--- src/rtl/fractal_sync_rx.sv ---
// fractal_sync_rx: queues East-North and West-South sync requests per port, then
// merges matching heads or round-robin arbitrates them onto one downstream channel.
module fractal_sync_rx #(
  parameter int unsigned SRC_IN_W   = 4,
  parameter int unsigned ID_W       = 8,
  parameter int unsigned FIFO_DEPTH = 2,
  parameter bit          COMB_IN    = 1'b0
) (
  input  logic                clk_i,
  input  logic                rst_i,
  input  logic                en_sync_i,
  input  logic [SRC_IN_W-1:0] en_src_i,
  input  logic [ID_W-1:0]     en_id_i,
  input  logic                ws_sync_i,
  input  logic [SRC_IN_W-1:0] ws_src_i,
  input  logic [ID_W-1:0]     ws_id_i,
  output logic                en_error_overflow_o,
  output logic                ws_error_overflow_o,
  output logic                req_valid_o,
  output logic [SRC_IN_W+1:0] req_src_o,
  output logic [ID_W-1:0]     req_id_o,
  input  logic                req_ready_i
);

  localparam int unsigned ENTRY_W = SRC_IN_W + ID_W;
  localparam int unsigned PTR_W   = (FIFO_DEPTH > 1) ? $clog2(FIFO_DEPTH) : 1;
  localparam int unsigned CNT_W   = $clog2(FIFO_DEPTH + 1);

  // Grant encoding doubles as the two low bits of req_src_o: bit0 = EN, bit1 = WS.
  typedef enum logic [1:0] {
    GRANT_NONE  = 2'b00,
    GRANT_EN    = 2'b01,
    GRANT_WS    = 2'b10,
    GRANT_MERGE = 2'b11
  } grant_e;

  if (FIFO_DEPTH == 0) begin : g_depth_check
    $fatal(1, "fractal_sync_rx: FIFO_DEPTH must be greater than zero");
  end

  function automatic logic [PTR_W-1:0] ptr_inc(input logic [PTR_W-1:0] ptr);
    return (ptr == PTR_W'(FIFO_DEPTH - 1)) ? '0 : ptr + PTR_W'(1);
  endfunction

  logic [1:0]         sync_in_s;
  logic [ENTRY_W-1:0] data_in_s [2];
  logic [1:0]         push_s;
  logic [ENTRY_W-1:0] push_data_s [2];
  logic [1:0]         empty_s;
  logic [1:0]         full_s;
  logic [1:0]         overflow_s;
  logic [1:0]         pop_s;
  logic [ENTRY_W-1:0] head_s [2];
  logic [ENTRY_W-1:0] sel_s;
  logic [1:0]         grant_free_s;
  logic [1:0]         grant_s;
  logic               valid_s;
  logic               handshake_s;
  grant_e             lock_r;
  logic               rr_q;

  assign sync_in_s    = {ws_sync_i, en_sync_i};
  assign data_in_s[0] = {en_src_i, en_id_i};
  assign data_in_s[1] = {ws_src_i, ws_id_i};

  if (COMB_IN) begin : g_comb_in
    assign push_s      = sync_in_s;
    assign push_data_s = data_in_s;
  end else begin : g_reg_in
    logic [1:0]         sync_r;
    logic [ENTRY_W-1:0] data_r [2];

    // Input staging: strobe always registered, payload captured only with a strobe
    always_ff @(posedge clk_i) begin
      if (rst_i) begin
        sync_r    <= 2'b00;
        data_r[0] <= '0;
        data_r[1] <= '0;
      end else begin
        sync_r <= sync_in_s;
        for (int p = 0; p < 2; p++) begin
          if (sync_in_s[p]) data_r[p] <= data_in_s[p];
        end
      end
    end

    assign push_s      = sync_r;
    assign push_data_s = data_r;
  end

  for (genvar p = 0; p < 2; p++) begin : g_fifo
    logic [ENTRY_W-1:0] mem_r [FIFO_DEPTH];
    logic [PTR_W-1:0]   wptr_r;
    logic [PTR_W-1:0]   rptr_r;
    logic [CNT_W-1:0]   cnt_r;
    logic               do_push_s;
    logic               do_pop_s;

    assign empty_s[p]    = (cnt_r == '0);
    assign full_s[p]     = (cnt_r == CNT_W'(FIFO_DEPTH));
    assign head_s[p]     = mem_r[rptr_r];
    assign do_push_s     = push_s[p] & ~full_s[p];
    assign do_pop_s      = pop_s[p] & ~empty_s[p];
    // A push into a full FIFO is dropped even if the same cycle pops it.
    assign overflow_s[p] = push_s[p] & full_s[p] & ~rst_i;

    // Storage array: written on accepted pushes only
    always_ff @(posedge clk_i) begin
      if (do_push_s) mem_r[wptr_r] <= push_data_s[p];
    end

    // Pointers and occupancy, judged on pre-edge occupancy
    always_ff @(posedge clk_i) begin
      if (rst_i) begin
        wptr_r <= '0;
        rptr_r <= '0;
        cnt_r  <= '0;
      end else begin
        if (do_push_s) wptr_r <= ptr_inc(wptr_r);
        if (do_pop_s)  rptr_r <= ptr_inc(rptr_r);
        case ({do_push_s, do_pop_s})
          2'b10:   cnt_r <= cnt_r + CNT_W'(1);
          2'b01:   cnt_r <= cnt_r - CNT_W'(1);
          default: cnt_r <= cnt_r;
        endcase
      end
    end
  end

  // Free-running arbitration: merge equal heads, otherwise round-robin on contention
  always_comb begin
    grant_free_s = GRANT_NONE;
    if (!empty_s[0] && !empty_s[1]) begin
      if (head_s[0] == head_s[1]) grant_free_s = GRANT_MERGE;
      else if (rr_q)              grant_free_s = GRANT_WS;
      else                        grant_free_s = GRANT_EN;
    end else if (!empty_s[0]) begin
      grant_free_s = GRANT_EN;
    end else if (!empty_s[1]) begin
      grant_free_s = GRANT_WS;
    end else begin
      grant_free_s = GRANT_NONE;
    end
  end

  assign grant_s     = (lock_r != GRANT_NONE) ? lock_r : grant_free_s;
  assign valid_s     = |(grant_s & ~empty_s);
  assign req_valid_o = valid_s & ~rst_i;
  assign handshake_s = req_valid_o & req_ready_i;
  assign pop_s       = {2{handshake_s}} & grant_s;
  assign sel_s       = grant_s[0] ? head_s[0] : head_s[1];

  assign en_error_overflow_o = overflow_s[0];
  assign ws_error_overflow_o = overflow_s[1];

  // Output payload, forced to zero whenever no request is offered
  always_comb begin
    req_src_o = '0;
    req_id_o  = '0;
    if (req_valid_o) begin
      req_src_o = {sel_s[ENTRY_W-1:ID_W], grant_s};
      req_id_o  = sel_s[ID_W-1:0];
    end else begin
      req_src_o = '0;
      req_id_o  = '0;
    end
  end

  // Grant-lock FSM and round-robin pointer: a stalled offer freezes its grant type
  always_ff @(posedge clk_i) begin
    if (rst_i) begin
      lock_r <= GRANT_NONE;
      rr_q   <= 1'b0;
    end else if (handshake_s) begin
      lock_r <= GRANT_NONE;
      if (grant_s == GRANT_EN)      rr_q <= 1'b1;
      else if (grant_s == GRANT_WS) rr_q <= 1'b0;
      else                          rr_q <= rr_q;
    end else if (req_valid_o) begin
      lock_r <= grant_e'(grant_s);
      rr_q   <= rr_q;
    end else begin
      lock_r <= GRANT_NONE;
      rr_q   <= rr_q;
    end
  end

endmodule
--- config.mk ---
export PLATFORM = asap7
export DESIGN_NAME = fractal_sync_rx
export DESIGN_NICKNAME = d
export VERILOG_FILES = /design/src/rtl/fractal_sync_rx.sv
export SDC_FILE = /design/constraint.sdc
export NUM_CORES = 1
export LEC_CHECK = 0
export BUFFER_PORTS_ARGS = -buffer_cell BUFx4_ASAP7_75t_R
export CAP_MARGIN = 20
export CORE_MARGIN = 2
export CORE_UTILIZATION = 60
export CORNER = WC
export CTS_CLUSTER_SIZE = 16
export DETAILED_ROUTE_END_ITERATION = 10
export GPL_TIMING_DRIVEN = 0
export PLACE_DENSITY = 0.82
export SKIP_CTS_REPAIR_TIMING = 1
export SLEW_MARGIN = 30
export SYNTH_ARGS = -nofsm -noshare
export SYNTH_HDL_FRONTEND = slang
export SYNTH_SLANG_ARGS = --single-unit
--- constraint.sdc ---
# times in ps, capacitances in fF
create_clock -name clk_i -period 810 [get_ports clk_i]
set_input_delay 162 -clock clk_i [delete_from_list [all_inputs] [get_ports clk_i]]
set_output_delay 162 -clock clk_i [all_outputs]
set_load 1 [all_outputs]
# Word-level counts from Yosys, hierarchy flattened
# Memory sizes are Yosys's and may differ from the RTL's. A register that Yosys moved wholly into a read port is not among the register bits.
# Cells that the tools add are included.
[classes]
n_mux = 25
n_bitwise = 19
eq_ne = 9
add_sub_neg = 8
reduce_logical = 12
[ops]
columns = ["operator", "n"]
rows = [
  ["$mux 1", 14],
  ["$eq 12x12->1", 1],
  ["$mux 12", 1],
  ["$mux 2", 6],
  ["$and 1x1->1", 10],
  ["$eq 2x2->1 const B", 5],
  ["$mux 8", 1],
  ["$pmux 2 s2", 2],
  ["$reduce_bool 2->1", 4],
  ["$eq 2x1->1 const B", 3],
  ["$mux 6", 1],
  ["$not 1->1", 6],
  ["$add 1x1->1 const B", 4],
  ["$add 2x1->2 const B", 2],
  ["$and 2x2->2", 2],
  ["$logic_not 2->1", 2],
  ["$sub 2x1->2 const B", 2],
  ["$reduce_or 3->1", 1],
  ["$logic_not 1->1", 2],
  ["$not 2->2", 1],
  ["$reduce_and 2->1", 1],
  ["$reduce_or 2->1", 1],
  ["$logic_and 1x1->1", 1],
]
[totals]
elab_cells = 86
ramBits = 48
regBits = 37
input_bits = 29
memories = 2
[mem_list]
columns = ["name", "depth", "word_bits", "read_ports", "rd_clocked_by_memory_dff", "wr", "line", "source"]
rows = [
  ["g_fifo[0].mem_r", 2, 12, 1, 1, 1, "92", "logic [ENTRY_W-1:0] mem_r [FIFO_DEPTH];"],
  ["g_fifo[1].mem_r", 2, 12, 1, 1, 1, "92", ""],
]

# Depth between registers and ports, before layout
# Gate-level depths: netlist (run 1).
[logic_depth]
depth_word = 13
mapped_depth = 10
ltp_nobuf = 7

# Worst setup path before layout (run 1)
# Ideal clock, no wire load.
[synth_path]
kind = "register to output"
start = "reg (tool-made name)"
end = "out req_id_o[4]"
slack_ps = 158.1
t_arrival_ps = 489.9
stages_incl_launch_ff = 11
path_cell_list = "DFFHQNx1 -> BUFx6f -> AND2x2 -> AO21x2 -> XNOR2x2 -> AND5x1 -> AO31x2 -> BUFx3 -> BUFx3 -> NOR2x1 -> OA21x2"
[synth_rtl]
columns = ["item", "line", "source"]
rows = [
  ["end, declared", "21", "output logic [ID_W-1:0] req_id_o,"],
]

==> Flow_metrics.wiki, run 1 <==
{| class="wikitable"
! Metric !! Value
|-
| Status || finished, final reports clean
|-
| Number of sinks on the clock net || 87
|-
| Slew of the pin with the lowest slew margin || 112 ps
|-
| Setup Total Neg Slack || 0 ps
|-
| First-pass GRT wire length || 1.87 mm
|-
| Fraction of layout instances using a drive strength above 1 || 50.0%
|-
| Net count after synthesis || 527
|-
| Number of synthesized register bits || 87
|-
| M2 routed wirelength after detailed routing || 506 µm
|-
| DRT iter0 DRCs || 95
|-
| Remaining DRCs || 0
|-
| Final-report setup violation count || 0
|-
| WHS Path Cells || 1
|-
| TritonCTS buffer count || 9
|-
| Via-per-instance ratio || 6.70
|-
| Count of cell types in the netlist || 28
|-
| Final period utilization || 98.2%
|-
| Power per cell area || 3760 nW/µm²
|-
| Design area || 75.1 µm²
|-
| Die Outline Area || 207 µm²
|-
| Post-place instance area || 71.5 µm²
|-
| Post-synth design cell area || 64.8 µm²
|-
| Overflow after GRT || 0
|-
| Clock tree from TritonCTS || done
|-
| Destination of the worst register-to-register timing path || g_fifo[0].cnt_r[1]
|-
| Detailed Route WL || 1.18 mm
|-
| Number of top-level pins || 46
|-
| Std-Cell Rows || 37
|-
| Minimum clock period || 796 ps
|-
| Share of the synthesized area in the top cell type || 39.1%
|-
| Starting Density || 62.9%
|-
| Share of power burned in registers || 50.1%
|-
| Placer Congestion || 0.567
|-
| Maximum capacitance violations || 0
|-
| Static power due to leakage || 973 nW
|-
| Setup crit start kind || flip-flop
|-
| Worst max-slew margin expressed relative to the limit || 65.1%
|-
| Via count of the first global-routing pass || 3935
|-
| Leading post-synthesis cells by cell area || DFFHQNx1 39%, AND2x2 9.0%, AOI21x1 8.5%
|-
| Area leader, netlist || DFFHQNx1
|-
| Area overhead of the layout relative to synthesis || 15.8%
|-
| Top cells by instance count after synthesis || 87 x DFFHQNx1, 67 x AND2x2, 47 x AOI21x1
|-
| Sequential cell area fraction in the yosys report || 39.1%
|-
| Routed M3 length || 537 µm
|-
| Nets@finish || 595
|-
| Clock network fraction of total power || 15.7%
|-
| Detailed-router iteration count before antenna repair || 4
|-
| Worst vdd rail ir drop || 1.66 mV
|-
| Worst min path class || flip-flop to flip-flop
|-
| Required @ worst endpoint || 648 ps
|-
| Dpl ws || 85.4 ps
|-
| Final worst-path setup slack || 14.3 ps
|-
| Maximum buffer depth of the clock tree || 2
|-
| Biggest fanout along the worst timing path || 5
|-
| Die height || 14.4 µm
|-
| Overall global routing resource usage || 6.79%
|-
| Gate power share || 34.2%
|-
| Hold violation count in the final report || 0
|-
| Min-delay src || g_fifo[0].mem_r[1][2]
|-
| Worst setup slack for register-to-register paths || 210 ps
|-
| Switching Share || 29.2%
|-
| Synth warn || 1
|-
| Overall power of the completed layout || 282 µW
|-
| Classification of the worst setup path || flip-flop to output port
|-
| M4 wire length || 93 µm
|-
| Arrival time at the worst endpoint || 634 ps
|-
| RSZ-0062 raised after global routing || yes
|-
| CTS clk-pin slew, worst paths || 59 ps
|-
| Pins over their slew limit || 0
|-
| Maximum level of the CTS H-tree || 3
|-
| Number of instances in the synthesized netlist || 498
|-
| Number of cell instances on the worst register-to-register path || 11
|-
| Insertion delay of the later-clocked pin in the worst-skew pair || 101 ps
|-
| Number of port buffers || 44
|-
| Final routed wire length divided by cell count || 1.83 µm
|-
| Sw Pwr || 82.4 µW
|-
| Async SR Flop Fraction || 0%
|-
| Worst min-delay path endpoint || g_fifo[0].mem_r[1][2]
|-
| Element type at the critical path end || output port
|-
| Final ANT Viol Nets || 0
|-
| Horizontal extent of the die || 14.4 µm
|-
| Placeable core area || 103 µm²
|-
| Vias post-DR || 4303
|-
| Worst Hold Slack || 75.7 ps
|-
| Flip-flop cell with the highest count after synthesis || DFFHQNx1
|-
| Max Clock Freq || 1260 MHz
|-
| Estimated wirelength of the detail-placed design || 922 µm
|-
| Fin Clk Skew || 11.4 ps
|-
| Clock root cell || BUFx2
|-
| Diodes inserted || 0
|-
| Most common cell in the netlist || DFFHQNx1
|-
| Average size of a mapped cell || 0.130 µm²
|-
| Cell Int Power || 199 µW
|-
| Largest net degree at the start of global routing || 13
|}
how the worst max path moves through the flow:
stage	start	endpoint	slack, ps
after CTS	flip-flop	req_id_o[0]	-38
after detailed placement	flip-flop	req_id_o[0]	85
final	flip-flop	req_id_o[0]	14
after global placement	flip-flop	req_id_o[4]	88
after floorplan	flip-flop	req_id_o[4]	158
after global routing	flip-flop	req_id_o[7]	-8
per-stage QoR:
stage,std cells,utilization [%]
floorplan,498,-
global placement,616,69.4
detailed placement,616,69.4
CTS,629,70.4
global route,642,72.9
finish,642,72.9
layout by cell type (no fill, tap or decap), drive strengths merged, types with 3 or more instances in the layout:
cell type	n
OR2	3
AOI21	47
OAI21	3
AND2	67
AO21	34
BUF	123
NOR2	27
OA211	27
AND3	23
XNOR2	13
XOR2	12
NAND2	37
INV	25
OR3	11
OA21	15
DFFHQN	87
state kept, by name (all words and copies together), names as in the netlist, named ones only:
signal           cells
g_fifo.mem_r        48
g_reg_in.data_r     24
g_fifo.cnt_r         4
g_fifo.rptr_r        2
g_fifo.wptr_r        2
g_reg_in.sync_r      2
lock_r               2
rr_q                 1
cell families after synthesis:
group	count (synthesis)	synth area share, %
AND/OR/NAND/NOR	176	24.1
AO/OA/AOI/OAI	132	22.5
flip-flops	87	39.1
buffers and inverters	78	8.07
XOR/XNOR	25	6.19
power groups by stage:
stage | logic, mW | registers (mW) | clock network (mW)
5_1_grt | 0.101 | 0.143 | 0.0480
6_report | 0.0964 | 0.141 | 0.0444
4_1_cts | 0.0880 | 0.141 | 0.0448
2_1_floorplan | 0.0750 | 0.143 | 0
3_3_place_gp | 0.0865 | 0.145 | 0
3_5_place_dp | 0.0879 | 0.146 | 0
routing by layer:
metal	global-route usage, %	part of all wire [%]	up-vias
M4	2.06	7.9	30
M5	2.34	3.1	0
M6	0	0	0
M3	12.4	46	212
M2	16.4	43	2290
M1	-	-	1771
M7	0	0	-
critical path, cell delays in order, from the launching register on:
cell,delay [ps]
DFFHQNx1,117
BUFx3,52
AND2x4,30
AO21x2,48
XOR2x2,45
OR4x1,70
OA31x2,55
BUFx6f,41
NOR2x1,16
OA21x2,35
BUFx6f,24
cell type report:
cell class	instances	area, µm²
inverters	24	1.06
plain buffers	54	4.53
repair buffers	57	6.21
clock inverters	1	0.0729
flip-flops and latches	87	25.4
well taps	74	2.16
fillers	547	27.9
clock buffers	12	0.962
multi-input cells	333	34.7
(Power assumes the default switching activity.)
==> run 2, diff against run 1 <==
--- a/config.mk
+++ b/config.mk
@@ -5,15 +5,15 @@
 export SDC_FILE = /design/constraint.sdc
 export NUM_CORES = 1
 export LEC_CHECK = 0
-export BUFFER_PORTS_ARGS = -buffer_cell BUFx4_ASAP7_75t_R
 export CAP_MARGIN = 20
 export CORE_MARGIN = 2
-export CORE_UTILIZATION = 60
+export CORE_UTILIZATION = 63
 export CORNER = WC
 export CTS_CLUSTER_SIZE = 16
 export DETAILED_ROUTE_END_ITERATION = 10
+export DONT_BUFFER_PORTS = 1
 export GPL_TIMING_DRIVEN = 0
-export PLACE_DENSITY = 0.82
+export PLACE_DENSITY = 0.81
 export SKIP_CTS_REPAIR_TIMING = 1
 export SLEW_MARGIN = 30
 export SYNTH_ARGS = -nofsm -noshare
==> Flow_metrics.wiki, run 2 (synthesis results as in run 1) <==
{| class="wikitable"
! Metric !! Value
|-
| CTS clk-pin slew, worst paths || 70 ps
|-
| Post-placement cell count || 570
|-
| First-pass GRT wire length || 1.77 mm
|-
| Number of cell instances on the worst register-to-register path || 10
|-
| Via-per-instance ratio || 6.84
|-
| Minimum clock period || 787 ps
|-
| Number of non-filler instances in the completed layout || 593
|-
| Clock tree from TritonCTS || done
|-
| Critical Path Max Stage Delay || 120 ps
|-
| Design area || 69.7 µm²
|-
| Number of sinks on the clock net || 87
|-
| Die Outline Area || 200 µm²
|-
| Clock network fraction of total power || 19.9%
|-
| Setup crit start kind || flip-flop
|-
| Gate power share || 30.1%
|-
| Area overhead of the layout relative to synthesis || 7.49%
|-
| Diodes inserted || 0
|-
| Hold violation count in the final report || 0
|-
| Overall global routing resource usage || 6.90%
|-
| WHS Path Cells || 1
|-
| Detailed Route WL || 1.12 mm
|-
| Share of power burned in registers || 50.1%
|-
| Clock root cell || BUFx2
|-
| Worst Hold Slack || 48.7 ps
|-
| Finished Core Util || 71.4%
|-
| Largest registers || g_fifo.mem_r: 48 flops, g_reg_in.data_r: 24 flops, g_fifo.cnt_r: 4 flops
|-
| M3 layer usage reported by global route || 12.7%
|-
| Number of top-level pins || 46
|-
| DRT iter0 DRCs || 87
|-
| M2 track demand over resource || 16.1%
|-
| Largest reg by FF count || g_fifo.mem_r
|-
| Pins over their slew limit || 0
|-
| Top library cells by usage in the layout, fill and taps aside || 87 x DFFHQNx1, 67 x AND2x2, 61 x BUFx2, 47 x AOI21x1, 37 x NAND2x1
|-
| Number of port buffers || 0
|-
| Placeable core area || 97.6 µm²
|-
| Status || finished, final reports clean
|-
| Largest register FFs || 48
|-
| Required @ worst endpoint || 648 ps
|-
| Nets@finish || 545
|-
| Fraction of layout instances using a drive strength above 1 || 44.7%
|-
| Sw Pwr || 83.7 µW
|-
| Post-place instance area || 66.9 µm²
|-
| Number of buffers and inverters on the critical path || 2
|-
| Arrival time at the worst endpoint || 625 ps
|-
| Destination of the worst register-to-register timing path || g_fifo[1].cnt_r[0]
|-
| Biggest fanout along the worst timing path || 10
|-
| Max Clock Freq || 1270 MHz
|-
| Final period utilization || 97.1%
|-
| Maximum level of the CTS H-tree || 3
|-
| Cell Int Power || 198 µW
|-
| Final-report setup violation count || 0
|-
| Setup Total Neg Slack || 0 ps
|-
| Horizontal extent of the die || 14.1 µm
|-
| Insertion delay of the later-clocked pin in the worst-skew pair || 105 ps
|-
| Starting Density || 66.4%
|-
| Crit path cell chain || BUFx3 > AND2x2 > AO21x2 > XOR2x2 > OR4x1 > OA31x2 > BUFx6f > NOR2x1 > OA21x2
|-
| Power per cell area || 4050 nW/µm²
|-
| Worst min path class || primary input to flip-flop
|-
| Worst min-delay path endpoint || g_reg_in.sync_r[0]
|-
| Placer Congestion || 0.572
|-
| Fin Clk Skew || 11.9 ps
|-
| Switching Share || 29.7%
|-
| Busiest metal layer after global routing || M2
|-
| Largest net degree at the start of global routing || 16
|-
| Maximum capacitance violations || 0
|-
| Min-delay src || en_sync_i
|-
| Detailed-router iteration count before antenna repair || 2
|-
| Worst setup slack for register-to-register paths || 233 ps
|-
| Most common cell after layout, fill and taps aside || DFFHQNx1
|-
| Remaining DRCs || 0
|-
| Highest-delay cell along the critical path || DFFHQNx1
|-
| Final routed wire length divided by cell count || 1.89 µm
|-
| Element type at the critical path end || output port
|-
| M4 track demand over resource in global routing || 3.05%
|-
| Std-Cell Rows || 36
|-
| Maximum buffer depth of the clock tree || 2
|-
| TritonCTS buffer count || 9
|-
| Vias post-DR || 4057
|-
| Classification of the worst setup path || flip-flop to output port
|-
| Worst max-slew margin expressed relative to the limit || 63.4%
|-
| Overflow after GRT || 0
|-
| Final ANT Viol Nets || 0
|-
| Fill cell count || 486
|-
| Worst vdd rail ir drop || 1.32 mV
|-
| Family of cells with the greatest summed delay on the critical path || compound AO/OA/AOI/OAI gates
|-
| Die height || 14.1 µm
|-
| Via count of the first global-routing pass || 3658
|-
| Static power due to leakage || 831 nW
|-
| Slew of the pin with the lowest slew margin || 117 ps
|-
| Estimated wirelength of the detail-placed design || 884 µm
|}
[run 2: worst max path at each step]
stage | endpoint | start | depth (start not counted)
4_1_cts | req_id_o[4] | flip-flop | 10
5_1_grt | req_id_o[3] | flip-flop | 9
2_1_floorplan | req_id_o[4] | flip-flop | 10
3_3_place_gp | req_id_o[0] | flip-flop | 10
6_report | req_id_o[5] | flip-flop | 9
3_5_place_dp | req_id_o[4] | flip-flop | 10
[run 2: final cells by class]
| cell class | count | area [µm²] | share of cell area [%] |
|---|---|---|---|
| clock buffer | 12 | 1.14 | 1.63 |
| inverter | 24 | 1.06 | 1.53 |
| multi-input combinational | 333 | 34.4 | 49.3 |
| clock inverter | 4 | 0.627 | 0.900 |
| timing repair buffer | 7 | 0.525 | 0.753 |
| tap | 72 | 2.10 | 3.01 |
| sequential | 87 | 25.4 | 36.4 |
| buffer | 54 | 4.48 | 6.42 |
[run 2: power groups by stage]
stage,logic [mW],clock network [mW],registers [mW]
after CTS,0.0818,0.0569,0.141
after global routing,0.0890,0.0601,0.143
after detailed placement,0.0817,0,0.145
final,0.0848,0.0560,0.141
after global placement,0.0805,0,0.145
after floorplan,0.0750,0,0.143
[run 2: routing by layer]
metal	up-vias	wire [µm]
M3	207	496
M6	0	0
M2	2150	473
M1	1674	-
M7	-	0
M5	0	36
M4	26	115
[run 2: metrics by stage]
stage,power (mW),setup WS (ps)
5_1_grt,0.292,-2.30
3_3_place_gp,0.226,120
4_1_cts,0.280,-16.6
6_report,0.282,23.1
2_1_floorplan,0.218,158
3_5_place_dp,0.227,116
==> run 3, diff against run 2 <==
--- a/config.mk
+++ b/config.mk
@@ -6,14 +6,17 @@
 export NUM_CORES = 1
 export LEC_CHECK = 0
 export CAP_MARGIN = 20
+export CELL_PAD_IN_SITES_DETAIL_PLACEMENT = 1
+export CELL_PAD_IN_SITES_GLOBAL_PLACEMENT = 2
 export CORE_MARGIN = 2
-export CORE_UTILIZATION = 63
+export CORE_UTILIZATION = 42
 export CORNER = WC
+export CTS_CLUSTER_DIAMETER = 15
 export CTS_CLUSTER_SIZE = 16
 export DETAILED_ROUTE_END_ITERATION = 10
 export DONT_BUFFER_PORTS = 1
 export GPL_TIMING_DRIVEN = 0
-export PLACE_DENSITY = 0.81
+export PLACE_DENSITY_LB_ADDON = 0.1
 export SKIP_CTS_REPAIR_TIMING = 1
 export SLEW_MARGIN = 30
 export SYNTH_ARGS = -nofsm -noshare
==> Flow_metrics.wiki, run 3 (synthesis results as in run 1) <==
{| class="wikitable"
! Metric !! Value
|-
| Minimum clock period || 779 ps
|-
| Estimated wirelength of the detail-placed design || 1.05 mm
|-
| Final period utilization || 96.1%
|-
| Largest registers || g_fifo.mem_r: 48 flops, g_reg_in.data_r: 24 flops, g_fifo.cnt_r: 4 flops
|-
| Clock tree from TritonCTS || done
|-
| RSZ-0062 raised after global routing || no
|-
| Biggest fanout along the worst timing path || 15
|-
| Starting Density || 43.1%
|-
| Clock root cell || BUFx4
|-
| Arrival time at the worst endpoint || 617 ps
|-
| Vias post-DR || 4067
|-
| Overall power of the completed layout || 294 µW
|-
| Largest net degree at the start of global routing || 15
|-
| Destination of the worst register-to-register timing path || g_fifo[0].cnt_r[1]
|-
| Stages on the worst setup path || 8
|-
| Fin Clk Skew || 6.95 ps
|-
| Die height || 16.4 µm
|-
| Number of sinks on the clock net || 87
|-
| Diodes inserted || 0
|-
| Static power due to leakage || 817 nW
|-
| Placer Congestion || 0.553
|-
| Nets@finish || 536
|-
| Fraction of layout instances using a drive strength above 1 || 42.2%
|-
| Number of cell instances on the worst register-to-register path || 9
|-
| Final ANT Viol Nets || 0
|-
| Required @ worst endpoint || 648 ps
|-
| Maximum capacitance violations || 0
|-
| Dpl ws || 107 ps
|-
| CTS clk-pin slew, worst paths || 40 ps
|-
| Setup Total Neg Slack || 0 ps
|-
| Maximum level of the CTS H-tree || 3
|-
| Pins over their slew limit || 0
|-
| Worst Hold Slack || 67.0 ps
|-
| Worst setup slack for register-to-register paths || 223 ps
|-
| Std-Cell Rows || 45
|-
| Maximum buffer depth of the clock tree || 2
|-
| Final routed wire length divided by cell count || 2.21 µm
|-
| Setup crit start kind || flip-flop
|-
| Area overhead of the layout relative to synthesis || 7.44%
|-
| Top library cells by usage in the layout, fill and taps aside || 87 x DFFHQNx1, 67 x AND2x2, 47 x BUFx2, 47 x AOI21x1, 37 x NAND2x1
|-
| Placeable core area || 150 µm²
|-
| Final-report setup violation count || 0
|-
| Max Clock Freq || 1280 MHz
|-
| Detailed Route WL || 1.33 mm
|-
| Post-placement cell count || 588
|-
| Number of top-level pins || 46
|-
| Die Outline Area || 270 µm²
|-
| Family of cells with the greatest summed delay on the critical path || compound AO/OA/AOI/OAI gates
|-
| Horizontal extent of the die || 16.4 µm
|-
| Number of non-filler instances in the completed layout || 602
|-
| Worst vdd rail ir drop || 0.929 mV
|-
| Remaining DRCs || 0
|-
| First-pass GRT wire length || 2.07 mm
|-
| Element type at the critical path end || output port
|-
| Worst min path class || primary input to flip-flop
|-
| Critical Path Max Stage Delay || 106 ps
|-
| Number of buffers and inverters on the critical path || 2
|-
| Power per cell area || 4230 nW/µm²
|-
| DRT iter0 DRCs || 92
|-
| Largest reg by FF count || g_fifo.mem_r
|-
| Worst max-slew margin expressed relative to the limit || 59.0%
|-
| Highest-delay cell along the critical path || DFFHQNx1
|-
| Number of port buffers || 0
|-
| Largest register FFs || 48
|-
| Overall global routing resource usage || 6.21%
|-
| Via count of the first global-routing pass || 3950
|-
| Status || finished, final reports clean
|-
| Insertion delay of the later-clocked pin in the worst-skew pair || 96 ps
|-
| Capture point of the worst path || req_src_o[2]
|-
| TritonCTS buffer count || 9
|-
| Crit path cell chain || INVx1 > BUFx3 > AO21x1 > XOR2x2 > OR4x1 > OA31x2 > NOR2x1 > OA21x2
|-
| Final worst-path setup slack || 31.4 ps
|-
| Classification of the worst setup path || flip-flop to output port
|-
| Hold violation count in the final report || 0
|-
| Overflow after GRT || 0
|-
| Via-per-instance ratio || 6.76
|-
| Slew of the pin with the lowest slew margin || 131 ps
|-
| Detailed-router iteration count before antenna repair || 4
|-
| Most common cell after layout, fill and taps aside || DFFHQNx1
|}
[run 3: area by class of cell]
type                            count  area (µm²)
Fill cell                         967        80.6
Multi-Input combinational cell    333        34.3
Clock inverter                      2       0.394
Sequential cell                    87        25.4
Inverter                           24        1.05
Tap cell                           90        2.62
Buffer                             52        4.02
Clock buffer                       14        1.91
[run 3: power by group]
| group | internal (mW) | switching, mW | total [mW] |
|---|---|---|---|
| Sequential | 0.128 | 0.0131 | 0.141 |
| Clock | 0.0364 | 0.0347 | 0.0711 |
| Combinational | 0.0466 | 0.0351 | 0.0822 |
[run 3: per-stage QoR]
stage	util, %	cell area, µm²
after floorplan	-	64.8
after global placement	44.9	67.4
after detailed placement	44.9	67.4
after CTS	46.4	69.8
after global routing	46.4	69.6
final	46.4	69.6
[run 3: worst min path at each step]
stage / from / endpoint / cells after the start
6_report: ws_sync_i / g_reg_in.sync_r[1] / 1
5_1_grt: ws_sync_i / g_reg_in.sync_r[1] / 1
4_1_cts: ws_sync_i / g_reg_in.sync_r[1] / 1
3_5_place_dp: g_fifo[1].mem_r[0][8] / g_fifo[1].mem_r[0][8] / 1
3_3_place_gp: g_fifo[1].mem_r[0][8] / g_fifo[1].mem_r[0][8] / 1
2_1_floorplan: g_fifo[1].mem_r[0][0] / g_fifo[1].mem_r[0][0] / 1
[run 3: per-layer routing]
metal  part of all wire (%)  wire length [µm]  GRT usage (%)
M2                       45               606           14.5
M4                      6.2                82           2.20
M3                       44               593           11.5
M7                        0                 0              0
M5                      3.8                51           2.19
M6                        0                 0              0
